### src/rtl/fetch_unit_if.sv
// Bundle of the fetch stage's memory read port, redirect input and decode handshake.
// The master modport is the fetch unit's view; slave is the memory/decode/execute side.
interface fetch_unit_if;
  logic [31:0] mem_addr_out;
  logic        mem_read_out;
  logic        mem_valid_in;
  logic [31:0] mem_data_in;
  logic        redirect_valid_in;
  logic [31:0] redirect_pc_in;
  logic        inst_valid_out;
  logic [31:0] inst_data_out;
  logic [31:0] inst_pc_out;
  logic        inst_ready_in;

  modport master (
    output mem_addr_out, mem_read_out, inst_valid_out, inst_data_out, inst_pc_out,
    input  mem_valid_in, mem_data_in, redirect_valid_in, redirect_pc_in, inst_ready_in
  );

  modport slave (
    input  mem_addr_out, mem_read_out, inst_valid_out, inst_data_out, inst_pc_out,
    output mem_valid_in, mem_data_in, redirect_valid_in, redirect_pc_in, inst_ready_in
  );
endinterface

### src/rtl/fetch_unit.sv
// Core101 instruction fetch: one outstanding memory read, 2-entry {pc, word} queue
// towards decode, and redirect handling that drains any read memory cannot abort.
module fetch_unit #(
  parameter logic [31:0] RESET_PC = 32'h0000_0000
) (
  input  logic         clock_in,
  input  logic         reset_in,
  fetch_unit_if.master bus
);

  typedef enum logic [1:0] {
    ST_IDLE  = 2'd0,
    ST_REQ   = 2'd1,
    ST_DRAIN = 2'd2
  } state_t;

  state_t      state_r, state_s;
  logic [31:0] pc_r, pc_s;
  logic [31:0] req_addr_r, req_addr_s;
  logic [1:0]  count_r, count_s;
  logic [31:0] q_pc_r [0:1];
  logic [31:0] q_data_r [0:1];
  logic [31:0] q_pc_s [0:1];
  logic [31:0] q_data_s [0:1];
  logic        mem_read_r, mem_read_s;
  logic        inst_valid_r, inst_valid_s;

  logic [31:0] redirect_pc_s;
  logic        complete_s;
  logic        pop_s;
  logic        push_s;
  logic [1:0]  count_after_pop_s;

  assign bus.mem_addr_out   = req_addr_r;
  assign bus.mem_read_out   = mem_read_r;
  assign bus.inst_valid_out = inst_valid_r;
  assign bus.inst_data_out  = q_data_r[0];
  assign bus.inst_pc_out    = q_pc_r[0];

  // Next-state, queue and PC update logic
  always_comb begin
    state_s    = state_r;
    pc_s       = pc_r;
    req_addr_s = req_addr_r;
    q_pc_s     = q_pc_r;
    q_data_s   = q_data_r;

    redirect_pc_s     = {bus.redirect_pc_in[31:2], 2'b00};
    complete_s        = mem_read_r && bus.mem_valid_in;
    // A redirect flushes the queue, so decode never sees a pop in that cycle.
    pop_s             = (count_r != 2'd0) && bus.inst_ready_in && !bus.redirect_valid_in;
    push_s            = (state_r == ST_REQ) && complete_s && !bus.redirect_valid_in;
    count_after_pop_s = count_r - {1'b0, pop_s};

    if (bus.redirect_valid_in) begin
      count_s = 2'd0;
    end else begin
      count_s = count_after_pop_s + {1'b0, push_s};
    end

    // Head lives in slot 0; an emptied queue leaves slot 0 untouched so the outputs hold.
    if (pop_s && (count_r == 2'd2)) begin
      q_pc_s[0]   = q_pc_r[1];
      q_data_s[0] = q_data_r[1];
    end else begin
      q_pc_s[0]   = q_pc_s[0];
    end
    if (push_s) begin
      if (count_after_pop_s == 2'd0) begin
        q_pc_s[0]   = req_addr_r;
        q_data_s[0] = bus.mem_data_in;
      end else begin
        q_pc_s[1]   = req_addr_r;
        q_data_s[1] = bus.mem_data_in;
      end
    end else begin
      q_pc_s[1] = q_pc_s[1];
    end

    if (bus.redirect_valid_in) begin
      pc_s = redirect_pc_s;
      if ((state_r != ST_IDLE) && !complete_s) begin
        state_s = ST_DRAIN;
      end else begin
        req_addr_s = redirect_pc_s;
        state_s    = ST_REQ;
      end
    end else begin
      case (state_r)
        ST_IDLE: begin
          if (count_after_pop_s < 2'd2) begin
            req_addr_s = pc_r;
            state_s    = ST_REQ;
          end else begin
            state_s = ST_IDLE;
          end
        end
        ST_REQ: begin
          if (complete_s) begin
            pc_s = req_addr_r + 32'd4;
            if (count_s < 2'd2) begin
              req_addr_s = req_addr_r + 32'd4;
              state_s    = ST_REQ;
            end else begin
              state_s = ST_IDLE;
            end
          end else begin
            state_s = ST_REQ;
          end
        end
        ST_DRAIN: begin
          if (complete_s) begin
            req_addr_s = pc_r;
            state_s    = ST_REQ;
          end else begin
            state_s = ST_DRAIN;
          end
        end
        default: begin
          state_s = ST_IDLE;
        end
      endcase
    end

    mem_read_s   = (state_s != ST_IDLE);
    inst_valid_s = (count_s != 2'd0);
  end

  // State, queue and registered-output update
  always_ff @(posedge clock_in) begin
    if (reset_in) begin
      state_r      <= ST_IDLE;
      pc_r         <= RESET_PC;
      req_addr_r   <= RESET_PC;
      count_r      <= 2'd0;
      q_pc_r[0]    <= 32'd0;
      q_pc_r[1]    <= 32'd0;
      q_data_r[0]  <= 32'd0;
      q_data_r[1]  <= 32'd0;
      mem_read_r   <= 1'b0;
      inst_valid_r <= 1'b0;
    end else begin
      state_r      <= state_s;
      pc_r         <= pc_s;
      req_addr_r   <= req_addr_s;
      count_r      <= count_s;
      q_pc_r[0]    <= q_pc_s[0];
      q_pc_r[1]    <= q_pc_s[1];
      q_data_r[0]  <= q_data_s[0];
      q_data_r[1]  <= q_data_s[1];
      mem_read_r   <= mem_read_s;
      inst_valid_r <= inst_valid_s;
    end
  end

endmodule

### src/flat_wrapper.sv
// flat-port wrapper written by rule: the top's interface ports become plain ports
module fetch_unit_flat 
#(
  parameter logic [31:0] RESET_PC = 32'h0000_0000
)
  (clock_in, reset_in, bus_mem_addr_out, bus_mem_read_out, bus_inst_valid_out, bus_inst_data_out, bus_inst_pc_out, bus_mem_valid_in, bus_mem_data_in, bus_redirect_valid_in, bus_redirect_pc_in, bus_inst_ready_in);
  fetch_unit_if bus_i ();
  input  logic clock_in;
  input  logic reset_in;
  output wire logic [$bits(bus_i.mem_addr_out)-1:0] bus_mem_addr_out;
  output wire logic [$bits(bus_i.mem_read_out)-1:0] bus_mem_read_out;
  output wire logic [$bits(bus_i.inst_valid_out)-1:0] bus_inst_valid_out;
  output wire logic [$bits(bus_i.inst_data_out)-1:0] bus_inst_data_out;
  output wire logic [$bits(bus_i.inst_pc_out)-1:0] bus_inst_pc_out;
  input wire logic [$bits(bus_i.mem_valid_in)-1:0] bus_mem_valid_in;
  input wire logic [$bits(bus_i.mem_data_in)-1:0] bus_mem_data_in;
  input wire logic [$bits(bus_i.redirect_valid_in)-1:0] bus_redirect_valid_in;
  input wire logic [$bits(bus_i.redirect_pc_in)-1:0] bus_redirect_pc_in;
  input wire logic [$bits(bus_i.inst_ready_in)-1:0] bus_inst_ready_in;
  assign bus_mem_addr_out = bus_i.mem_addr_out;
  assign bus_mem_read_out = bus_i.mem_read_out;
  assign bus_inst_valid_out = bus_i.inst_valid_out;
  assign bus_inst_data_out = bus_i.inst_data_out;
  assign bus_inst_pc_out = bus_i.inst_pc_out;
  assign bus_i.mem_valid_in = bus_mem_valid_in;
  assign bus_i.mem_data_in = bus_mem_data_in;
  assign bus_i.redirect_valid_in = bus_redirect_valid_in;
  assign bus_i.redirect_pc_in = bus_redirect_pc_in;
  assign bus_i.inst_ready_in = bus_inst_ready_in;
  fetch_unit #(.RESET_PC(RESET_PC)) u_core (.clock_in(clock_in), .reset_in(reset_in), .bus(bus_i));
endmodule
### config.mk
export PLATFORM = asap7
export DESIGN_NAME = fetch_unit_flat
export DESIGN_NICKNAME = d
export VERILOG_FILES = /design/src/rtl/fetch_unit_if.sv /design/src/rtl/fetch_unit.sv /design/src/flat_wrapper.sv
export SDC_FILE = /design/constraint.sdc
export NUM_CORES = 1
export LEC_CHECK = 0
export BUFFER_PORTS_ARGS = -buffer_cell BUFx2_ASAP7_75t_R
export CAP_MARGIN = 40
export CORE_ASPECT_RATIO = 0.5
export CORE_MARGIN = 1.2
export CORE_UTILIZATION = 59
export CORNER = TC
export DETAILED_ROUTE_END_ITERATION = 10
export PLACE_DENSITY_LB_ADDON = 0.2
export SYNTH_ARGS = -nofsm -noshare
export SYNTH_HDL_FRONTEND = slang
export SYNTH_SLANG_ARGS = --single-unit
export TNS_END_PERCENT = 30
### constraint.sdc
# times in ps, capacitances in fF
create_clock -name clock_in -period 450 [get_ports clock_in]
set_input_delay 45 -clock clock_in [delete_from_list [all_inputs] [get_ports clock_in]]
set_output_delay 45 -clock clock_in [all_outputs]
set_load 5 [all_outputs]
==> impl_results.md, run 1 <==
- Final Power: approximately 1300 µW
- Sequential area share after synthesis: 37.4%
- Effective utilization at floorplan: 61.1%
- Setup TNS: 0 ps
- Syn_area_per_cell: 0.125 µm²
- Hold Crit Class: in -> reg
- # Post-CTS Setup Buffers: 0
- ANT cells: 0
- Core region area: ~250 µm²
- DRC Markers: 0
- Overall via count from detail_route: 11,400
- Area growth from synthesis to layout: 10.3%
- Final Routed Wirelength: between 3 and 4 mm
- Share of the cycle needed by the critical path after routing: about nine tenths
- Clock latency at the later pin of the worst-skew pair: around 84 ps
- Reg clk slew, reported paths: ~14 ps
- Remaining antenna violation count after routing: 0
- Overflow after GRT: 0
- Post-synthesis instance area: roughly 150 µm²
- Setup skew after layout: between 10 and 15 ps
- Post-synth cell types: between 40 and 50
- Largest family of logic cells by synthesized area: compound AO/OA/AOI/OAI gates
- Data arrival, critical path: 474 ps
- CTS max path bufs: 2
- Result of the run: finished clean
- Highest ir drop seen on vdd: approximately 4.3 mV
- CTS hold repair buffers: 35
- Wire length on M3: between 1.5 and 2 mm
- Post-cts resize count: 0
- Area of the die: roughly 350 µm²
- Iteration-0 DRC Markers: 343
- Maximum level of the CTS H-tree: 4
- Count of mapped cells out of synthesis: 1,239
- Post-synth net total: 1,308
- Kind of end point of the critical path: flop
- Maximum number of pins on one net before global-route repair: 67
- Die Ht: 13.8 µm
- Final min period: between 400 and 500 ps
- RSZ-0062 raised after global routing: no
- Buffers added on ports: 164
- Max_cap viols: 0
- Final HPWL DP: roughly 2.3 mm
- M4 wirelength from detailed routing: between 300 and 400 µm
- Number of nets in the layout: around 1,400
- Number of endpoints with negative hold slack in the final report: 0
- Number of clock sinks: between 150 and 200
- Required arrival time at the worst endpoint: roughly 520 ps
- Standard-cell rows: 41
- Fraction of layout instances using a drive strength above 1: ~46%
- Flop and latch count out of synthesis: ~200
- Standby leakage power: approximately 0.17 µW
- Via count of the first global-routing pass: between 10,000 and 15,000
- TritonCTS clock tree: built
- Uppermost layer routed: M5
- Final setup vio count: 0
- Crit Path Max Fanout: 66
- Wire length of the first global-routing pass: approximately 5.3 mm
- Fraction of the mapped netlist area in simple logic gates: between 10% and 20%
- Number of iterations in the first detailed-routing pass: 4
- Worst slew pin tran: between 150 and 200 ps
- Commonest register cell after synthesis: DFFHQNx1_ASAP7_75t_R
- Crit path launch type: flop
- Highest achievable clock rate: 2460 MHz
- Post-route M2 wirelength: around 1.3 mm
- Fill cell total of the finished layout: 1,250
- Multi-input logic area: 78.3 µm²
- Total clock buffers created by CTS: 17
- I/O pin count: 167
- Setup Crit Path Kind: reg -> reg
- RePlAce Congestion: approximately 0.57
- Overall routing resource usage: a little under an eighth
- Complex-gate fraction of the synthesized area: approximately 29%
- Total power divided by cell area: slightly below 8000 mW/mm²
- Area share of fa/ha/maj cells after synthesis: 0%
- Register cell area after layout: slightly below 60 µm²
- Final slew viol count: 0
- Warning count from the yosys run: 1
- Wire per inst: 2.43 µm
- Xor and xnor fraction of the mapped netlist area: between 1.5 and 2%
- Number of vias per cell: slightly above 8
- Width of the die: about 25 µm
- Max-Slew Margin vs Limit: 41.7%
- CTS Root Cell: BUFx8_ASAP7_75t_R
- Async set-reset flop share out of synthesis: 0%
==> path summary, 6_finish.rpt <==
| path | end | depth (start not counted) | from | slack, ps |
|---|---|---|---|---|
| max | u_core.bus.inst_pc_out[24] | 7 | u_core.state_r[0] | 43 |
| min | u_core.pc_r[17] | 4 | bus_redirect_pc_in[17] | 4 |
| min reg2reg | u_core.pc_r[6] | 2 | u_core.pc_r[6] | 66 |
| max reg2reg | u_core.bus.inst_pc_out[24] | 7 | u_core.state_r[0] | 43 |
==> synthesized netlist by cell type (all sizes together), types with 3 or more instances <==
cell    number  area [µm²]
AO21        20        1.76
NOR2        37        3.24
INV        135        5.95
OR2         20        1.75
DFFHQN     198        57.7
AO221        5       0.729
NAND2      166        14.5
XNOR2       15        2.42
AND3        65        5.69
OA22         7        1.02
OA221        3       0.700
OA222        4       0.700
AND4         3       0.306
AOI221      10        2.04
OR3         23        2.03
OA21       138        14.1
AOI211      21        3.67
OR4         15        1.56
AOI21       14        1.63
AND2        12        1.05
OAI21        9        1.05
OA211      140        16.3
BUF        167        12.5
==> worst max-delay path, cell delays in order, from the launching register on <==
cell and delay (ps):
DFFHQNx1_ASAP7_75t_R 79, INVx3_ASAP7_75t_R 30, AND4x1_ASAP7_75t_R 58, AND2x2_ASAP7_75t_R 34, BUFx3_ASAP7_75t_R 76, AO221x1_ASAP7_75t_R 63, OA21x2_ASAP7_75t_R 24, NOR2x1_ASAP7_75t_R 10
==> stage by stage <==
step / utilization [%] / hold WS (ps) / setup WS (ps) / std cells / area, µm²
finish: 67.4 / 4.50 / 43.5 / 1417 / 170
CTS: 67.4 / 1.49 / 54.1 / 1417 / 170
global route: 67.4 / 2.65 / 37.1 / 1417 / 170
floorplan: - / 54.4 / 121 / 1239 / 155
global placement: 63.1 / 64.7 / 68.9 / 1349 / 160
detailed placement: 63.3 / 65.2 / 67.6 / 1350 / 160
==> power by group <==
group          internal, µW  total, µW  switching (µW)
Clock                   352        570             218
Sequential              548        569            21.0
Combinational          81.5        191             109
==> cells by family (layout without fill, tap and decap cells) <==
family                    count (synthesis)  in the layout
AOI/OAI and AO/OA                       378            378
and+or+nand+nor                         346            346
buffers and inverters                   302            398
DFF                                     198            198
xor gates and xnor gates                 15             15
==> layout by cell type, fill, tap and decap left out, types with 3 or more instances in the layout <==
cell                    n
AND4x1_ASAP7_75t_R      3
OR2x2_ASAP7_75t_R      20
AND3x1_ASAP7_75t_R     65
OA222x2_ASAP7_75t_R     4
DFFHQNx1_ASAP7_75t_R  198
BUFx4f_ASAP7_75t_R      4
AO21x1_ASAP7_75t_R     19
XNOR2x2_ASAP7_75t_R    14
OAI21x1_ASAP7_75t_R     9
OA21x2_ASAP7_75t_R    138
NOR2x1_ASAP7_75t_R     37
BUFx2_ASAP7_75t_R     199
OR4x1_ASAP7_75t_R      13
OA211x2_ASAP7_75t_R   140
OA221x2_ASAP7_75t_R     3
AND2x2_ASAP7_75t_R     12
BUFx6f_ASAP7_75t_R      9
BUFx24_ASAP7_75t_R      3
NAND2x1_ASAP7_75t_R   166
AOI221x1_ASAP7_75t_R   10
BUFx16f_ASAP7_75t_R    17
OA22x2_ASAP7_75t_R      7
INVx1_ASAP7_75t_R     132
OR3x1_ASAP7_75t_R      22
INVx3_ASAP7_75t_R       5
AOI21x1_ASAP7_75t_R    14
BUFx3_ASAP7_75t_R      23
AOI211x1_ASAP7_75t_R   21
AO221x1_ASAP7_75t_R     5
==> layout make-up <==
cell class	instances	share of cell area (%)
clock buffer	26	4.32
inverter	135	3.51
tap	82	1.40
timing repair buffer	231	10.6
multi-input combinational	739	46.0
sequential	198	33.9
clock inverter	6	0.317
==> registers in the layout, summed over array words and instances, names as in the netlist, 2 cells and up <==
name and cells:
u_core.bus.inst_data_out 32, u_core.q_data_r 32, u_core.count_r 2, u_core.bus.inst_pc_out 32
u_core.pc_r 32, u_core.state_r 2, u_core.q_pc_r 32, u_core.bus.mem_addr_out 32
==> routing by layer <==
layer	vias to the layer above	global-route usage, %
M7	-	0
M6	0	0
M5	0	3.51
M4	159	3.66
M3	818	22.6
M2	6095	27.5
M1	4325	-
Note: power is estimated with default switching activity, not from simulation.
==> inputs of run 2 (changes only) <==
CORE_UTILIZATION = 63   (was 59)
RECOVER_POWER = 50   (was unset)
clock period = 480 ps   (was 450 ps; I/O delays follow)
==> run 2 against run 1 <==
Effect of this change:
- first-iteration DRC count rose by 2.6%
- clock skew down 1.5 ps
- global-route usage rose by 0.44 points
- via count about the same
- register-to-register slack improved by 16 ps
- combinational power down 7%
- sequential power shrank 6.2%
- critical endpoint is now u_core.bus.mem_addr_out[29]
- largest cell class unchanged
==> impl_results.md, run 2 (same netlist as run 1, synthesis figures left out) <==
- Final min period: 421 ps (+14.0 ps)
- Hold slack: 2.69 ps (-1.81 ps)
- Data arrival, critical path: 476 ps (+3 ps)
- Highest achievable clock rate: 2380 MHz (-3.3%)
- Area growth from synthesis to layout: 9.23%
- Worst path cell trace: INVx1 > NAND2x1 > AO21x1 > AO21x1 > NOR2x1 > BUFx3 > AOI221x1
- Crit Path Max Fanout: 30 (-55%)
- Global routing usage on M3: 23.5% (+0.90 points)
- Effective utilization at floorplan: 64.8% (+3.7 points)
- M4 wirelength from detailed routing: 396 µm (+0.51%)
- Result of the run: finished clean
- Core region area: 239 µm² (-5.7%)
- Wire per inst: 2.39 µm (-1.7%)
- Maximum level of the CTS H-tree: 4 (unchanged)
- Fill cell total of the finished layout: 1,212 (-3.0%)
- Reg clk slew, reported paths: 15 ps (about the same)
- I/O pin count: 167 (unchanged)
- Hold Crit Class: in -> reg
- Startpoint of the most critical hold path: bus_redirect_pc_in[29]
- Startpoint of the worst-slack reg-to-reg timing path: u_core.state_r[0]
- Buffering stage count on the worst path with inverters included: 2 (unchanged)
- Dominant cell type by count on the critical path: AO21x1_ASAP7_75t_R
- Setup skew after layout: 9.12 ps (-1.45 ps)
- Post-route M2 wirelength: 1.26 mm (-2.6%)
- Kind of end point of the critical path: flop
- Total clock buffers created by CTS: 17 (unchanged)
- Fraction of layout instances using a drive strength above 1: 45.2% (-0.64 points)
- Via count of the first global-routing pass: 10,300 (-0.68%)
- Required arrival time at the worst endpoint: 536 ps (+19 ps)
- Share of the cycle needed by the critical path after routing: 87.6% (-2.7 points)
- Wire length of the first global-routing pass: 5.23 mm (-1.6%)
- Final Routed Wirelength: 3.35 mm (-2.6%)
- Total power divided by cell area: 7110 mW/mm² (-8.9%)
- Place WS: 97.4 ps (+29.8 ps)
- TritonCTS clock tree: built
- RePlAce Congestion: 0.573 (+0.17%)
- Final slew viol count: 0 (unchanged)
- M2 Track Usage GR: 28.9% (+1.4 points)
- Wire length on M3: 1.56 mm (-3.2%)
- Setup TNS: 0 ps (unchanged)
- Overall routing resource usage: 12.1% (+0.44 points)
- Most frequent cells in the layout: BUFx2_ASAP7_75t_R, DFFHQNx1_ASAP7_75t_R, NAND2x1_ASAP7_75t_R
- ANT cells: 0 (unchanged)
- Buffers added on ports: 164 (unchanged)
- Standard-cell rows: 40 (-2.4%)
- Width of the die: 24.5 µm (-2.9%)
- RSZ-0062 raised after global routing: no
- Number of nets in the layout: 1,382 (-0.65%)
- Max_cap viols: 0 (unchanged)
- Die Ht: 13.5 µm (-2.7%)
- Max-Slew Margin vs Limit: 41.3% (-0.37 points)
- Overall via count from detail_route: 11,400 (+0.079%)
- Top Family by Delay on Critical Path: compound AO/OA/AOI/OAI gates
- Crit path launch type: flop
- Final HPWL DP: 2.22 mm (-3.3%)
- Crit path setup slack, layout: 59.4 ps (+16.0 ps)
- Slowest library cell on the worst path: AO21x1_ASAP7_75t_R
- DRC Markers: 0 (unchanged)
- CP peak stage delay: 85 ps (+7 ps)
- Final setup vio count: 0 (unchanged)
- Most congested layer reported by global routing: M2
- Iteration-0 DRC Markers: 352 (+2.6%)
- Area of the die: 331 µm² (-5.5%)
- CTS Root Cell: BUFx8_ASAP7_75t_R
- Number of clock sinks: 198 (unchanged)
- Standby leakage power: 0.167 µW (-1.6%)
- Number of iterations in the first detailed-routing pass: 4 (unchanged)
- Worst slew pin tran: 188 ps (+1.17 ps)
- Most common library cell in the layout ignoring fill and taps: BUFx2_ASAP7_75t_R
- Setup Crit Path Kind: reg -> reg
- Overflow after GRT: 0 (unchanged)
- Number of endpoints with negative hold slack in the final report: 0 (unchanged)
- # Post-CTS Setup Buffers: 0 (unchanged)
- Remaining antenna violation count after routing: 0 (unchanged)
- Global routing M4 resource utilization: 3.29% (-0.37 points)
- Highest ir drop seen on vdd: 5.92 mV (+38%)
- Maximum number of pins on one net before global-route repair: 82 (+22%)
- Number of vias per cell: 8.12 (+0.93%)
- Launching element of the worst setup path: u_core.state_r[0]
- CTS max path bufs: 2 (unchanged)
- Clock latency at the later pin of the worst-skew pair: 82 ps (-2 ps)
[run 2: worst min-delay path: stages]
cell and delay (ps):
BUFx2_ASAP7_75t_R 15, NAND2x1_ASAP7_75t_R 17, AOI21x1_ASAP7_75t_R 13
[run 2: layout make-up]
| class | count | area, µm² | share of cell area [%] |
|---|---|---|---|
| clock inverter | 4 | 0.379 | 0.225 |
| inverter | 135 | 5.93 | 3.52 |
| tap | 80 | 2.33 | 1.38 |
| clock buffer | 27 | 6.71 | 3.97 |
| multi-input combinational | 739 | 78.3 | 46.4 |
| timing repair buffer | 222 | 17.4 | 10.3 |
| sequential | 198 | 57.7 | 34.2 |
[run 2: worst paths after layout]
| kind | slack (ps) | to | cells after the start |
|---|---|---|---|
| max reg2reg | 59 | u_core.bus.mem_addr_out[29] | 7 |
| min | 3 | u_core.pc_r[29] | 3 |
| max | 59 | u_core.bus.mem_addr_out[29] | 7 |
| min reg2reg | 66 | u_core.bus.mem_addr_out[27] | 1 |
[run 2: layer usage]
metal	up-vias	part of all wire, %
M1	4306	-
M2	6107	38
M3	857	47
M4	136	12
M5	0	3.9
M6	0	0
M7	-	0
[run 2: report_power, final]
| group | switching [µW] | internal [µW] |
|---|---|---|
| Sequential | 19.4 | 514 |
| Clock | 195 | 292 |
| Combinational | 102 | 76.0 |
[run 2: timing repair]
item                      in CTS  in global routing
hold buffers                  27                  3
hold endpoints to repair      27                  3
gates resized for setup        0                  0
[run 2: per-stage QoR]
| step | area (µm²) | std cells | power [µW] | utilization (%) |
|---|---|---|---|---|
| CTS | 168 | 1401 | 1200 | 70.6 |
| detailed placement | 159 | 1343 | 719 | 66.8 |
| global route | 169 | 1405 | 1220 | 70.8 |
| global placement | 159 | 1343 | 717 | 66.8 |
| finish | 169 | 1405 | 1200 | 70.8 |
| floorplan | 155 | 1239 | 684 | - |
==> inputs of run 3 (changes only) <==
REMOVE_ABC_BUFFERS = 1   (was unset)
==> run 3 against run 2 <==
Effect of this change:
- design area is 0.32% higher
- power rose by 5.6%
- clock skew down 2.2 ps
- utilization grew 0.23 points
- via count up 0.60%
- maximum frequency hardly changed
- non-clock buffer count rose by 1
- sequential power about the same
- die area did not move
- combinational power barely moved
==> impl_results.md, run 3 (same netlist as run 1, synthesis figures left out) <==
- Wire per inst: 2.37 µm (-0.56%)
- Worst Hold Depth: 4 (+1)
- Buffers added on ports: 164 (unchanged)
- CTS hold repair buffers: 30 (+11%)
- Highest achievable clock rate: 2380 MHz (about the same)
- Area post-placement: 159 µm² (-0.49%)
- Setup skew after layout: 6.95 ps (-2.17 ps)
- Reg clk slew, reported paths: 15 ps (about the same)
- Crit Path Max Fanout: 24 (-20%)
- Maximum number of pins on one net before global-route repair: 79 (-3.7%)
- Core region area: 239 µm² (unchanged)
- Fill cell total of the finished layout: 1,232 (+1.7%)
- DRC Markers: 0 (unchanged)
- RePlAce Congestion: 0.551 (-4.0%)
- Final setup vio count: 0 (unchanged)
- Setup TNS: 0 ps (unchanged)
- Setup Crit Path Kind: reg -> reg
- Standard-cell rows: 40 (unchanged)
- Area growth from synthesis to layout: 9.58%
- Width of the die: 24.5 µm (unchanged)
- Overflow after GRT: 0 (unchanged)
- Register cell area after layout: 57.7 µm² (unchanged)
- Final min period: 421 ps (+0.195 ps)
- Data arrival, critical path: 477 ps (about the same)
- Hold Crit Class: in -> reg
- Total clock buffers created by CTS: 17 (unchanged)
- Number of endpoints with negative hold slack in the final report: 0 (unchanged)
- Max_cap viols: 0 (unchanged)
- Cell depth of the worst flop-to-flop path: 7 (unchanged)
- RSZ-0062 raised after global routing: no
- Highest ir drop seen on vdd: 6.44 mV (+8.7%)
- Total power divided by cell area: 7480 mW/mm² (+5.3%)
- Most common library cell in the layout ignoring fill and taps: BUFx2_ASAP7_75t_R
- Final design area excluding fillers: 169 µm² (+0.32%)
- Final slew viol count: 0 (unchanged)
- Final Power: 1270 µW (+5.6%)
- Result of the run: finished clean
- Standby leakage power: 0.167 µW (-0.11%)
- Number of vias per cell: 8.15 (+0.45%)
- Max-Slew Margin vs Limit: 17.9% (-23 points)
- Remaining antenna violation count after routing: 0 (unchanged)
- # Post-CTS Setup Buffers: 0 (unchanged)
- I/O pin count: 167 (unchanged)
- Number of iterations in the first detailed-routing pass: 4 (unchanged)
- Final core utilization: 71.0% (+0.23 points)
- Required arrival time at the worst endpoint: 537 ps (about the same)
- Final Routed Wirelength: 3.34 mm (-0.42%)
- Kind of end point of the critical path: flop
- Wire length of the first global-routing pass: 5.26 mm (+0.54%)
- Multi-input logic area: 78.3 µm² (about the same)
- Effective utilization at floorplan: 64.8% (unchanged)
- Area of the die: 331 µm² (unchanged)
- Final HPWL DP: 2.17 mm (-2.2%)
- Overall routing resource usage: 12.1% (-0.041 points)
- Number of clock sinks: 198 (unchanged)
- CTS max path bufs: 2 (unchanged)
- Place WS: 85.2 ps (-12.2 ps)
- ANT cells: 0 (unchanged)
- Clock latency at the later pin of the worst-skew pair: 80 ps (-2 ps)
- Iteration-0 DRC Markers: 316 (-10%)
- Most frequent cells in the layout: BUFx2_ASAP7_75t_R, DFFHQNx1_ASAP7_75t_R, NAND2x1_ASAP7_75t_R
- CTS Root Cell: BUFx8_ASAP7_75t_R
- Overall via count from detail_route: 11,500 (+0.60%)
- Maximum level of the CTS H-tree: 4 (unchanged)
- Fraction of layout instances using a drive strength above 1: 45.4% (+0.16 points)
- Die Ht: 13.5 µm (unchanged)
- Via count of the first global-routing pass: 10,600 (+2.6%)
- TritonCTS clock tree: built
- Worst slew pin tran: 263 ps (+74.9 ps)
- Post-cts resize count: 0 (unchanged)
- Crit path launch type: flop
- Share of the cycle needed by the critical path after routing: 87.7% (about the same)
- Crit path setup slack, layout: 59.3 ps (-0.195 ps)
- Number of nets in the layout: 1,383 (+0.072%)
run 3: cell types whose count changed in the layout (fill, tap and decap cells not counted), sizes merged:
| cell | delta |
|---|---|
| INV | +2 |
run 3: cell type report:
type	count	area share [%]
timing repair buffer	223	9.86
inverter	135	3.50
tap	80	1.38
sequential	198	34.1
clock buffer	26	4.62
clock inverter	6	0.293
multi-input combinational	739	46.2
run 3: critical path, cell delays in order (launching register included):
cell and delay (ps):
DFFHQNx1_ASAP7_75t_R 76, INVx1_ASAP7_75t_R 47, AND4x1_ASAP7_75t_R 60, AO21x1_ASAP7_75t_R 34, AOI211x1_ASAP7_75t_R 52, BUFx3_ASAP7_75t_R 60, OA221x2_ASAP7_75t_R 51, AOI211x1_ASAP7_75t_R 14
run 3: per-stage QoR:
| stage | std cells | hold slack, ps |
|---|---|---|
| 2_1_floorplan | 1072 | 42.7 |
| 3_3_place_gp | 1340 | 64.7 |
| 3_5_place_dp | 1340 | 64.8 |
| 4_1_cts | 1402 | 0.257 |
| 5_1_grt | 1407 | 8.55 |
| 6_report | 1407 | 10.8 |
run 3: routing by layer:
| metal | vias up | global-route usage [%] | wire (µm) |
|---|---|---|---|
| M1 | 4309 | - | - |
| M2 | 6157 | 28.2 | 1230 |
| M3 | 863 | 24.3 | 1610 |
| M4 | 145 | 3.33 | 380 |
| M5 | 0 | 2.98 | 111 |
| M6 | 0 | 0 | 0 |
| M7 | - | 0 | 0 |
run 3: path summary, 6_finish.rpt:
| path | start | to | slack (ps) |
|---|---|---|---|
| hold reg to reg | u_core.bus.mem_addr_out[27] | u_core.bus.mem_addr_out[27] | 65 |
| hold / removal | bus_redirect_pc_in[26] | u_core.pc_r[26] | 11 |
| setup reg to reg | u_core.state_r[0] | u_core.bus.mem_addr_out[26] | 59 |
| setup / recovery | u_core.state_r[0] | u_core.bus.mem_addr_out[26] | 59 |
run 3: power by group:
part | switching (µW) | total (µW) | internal, µW
clock network | 204 | 558 | 354
logic | 100 | 176 | 75.4
registers | 18.8 | 533 | 514
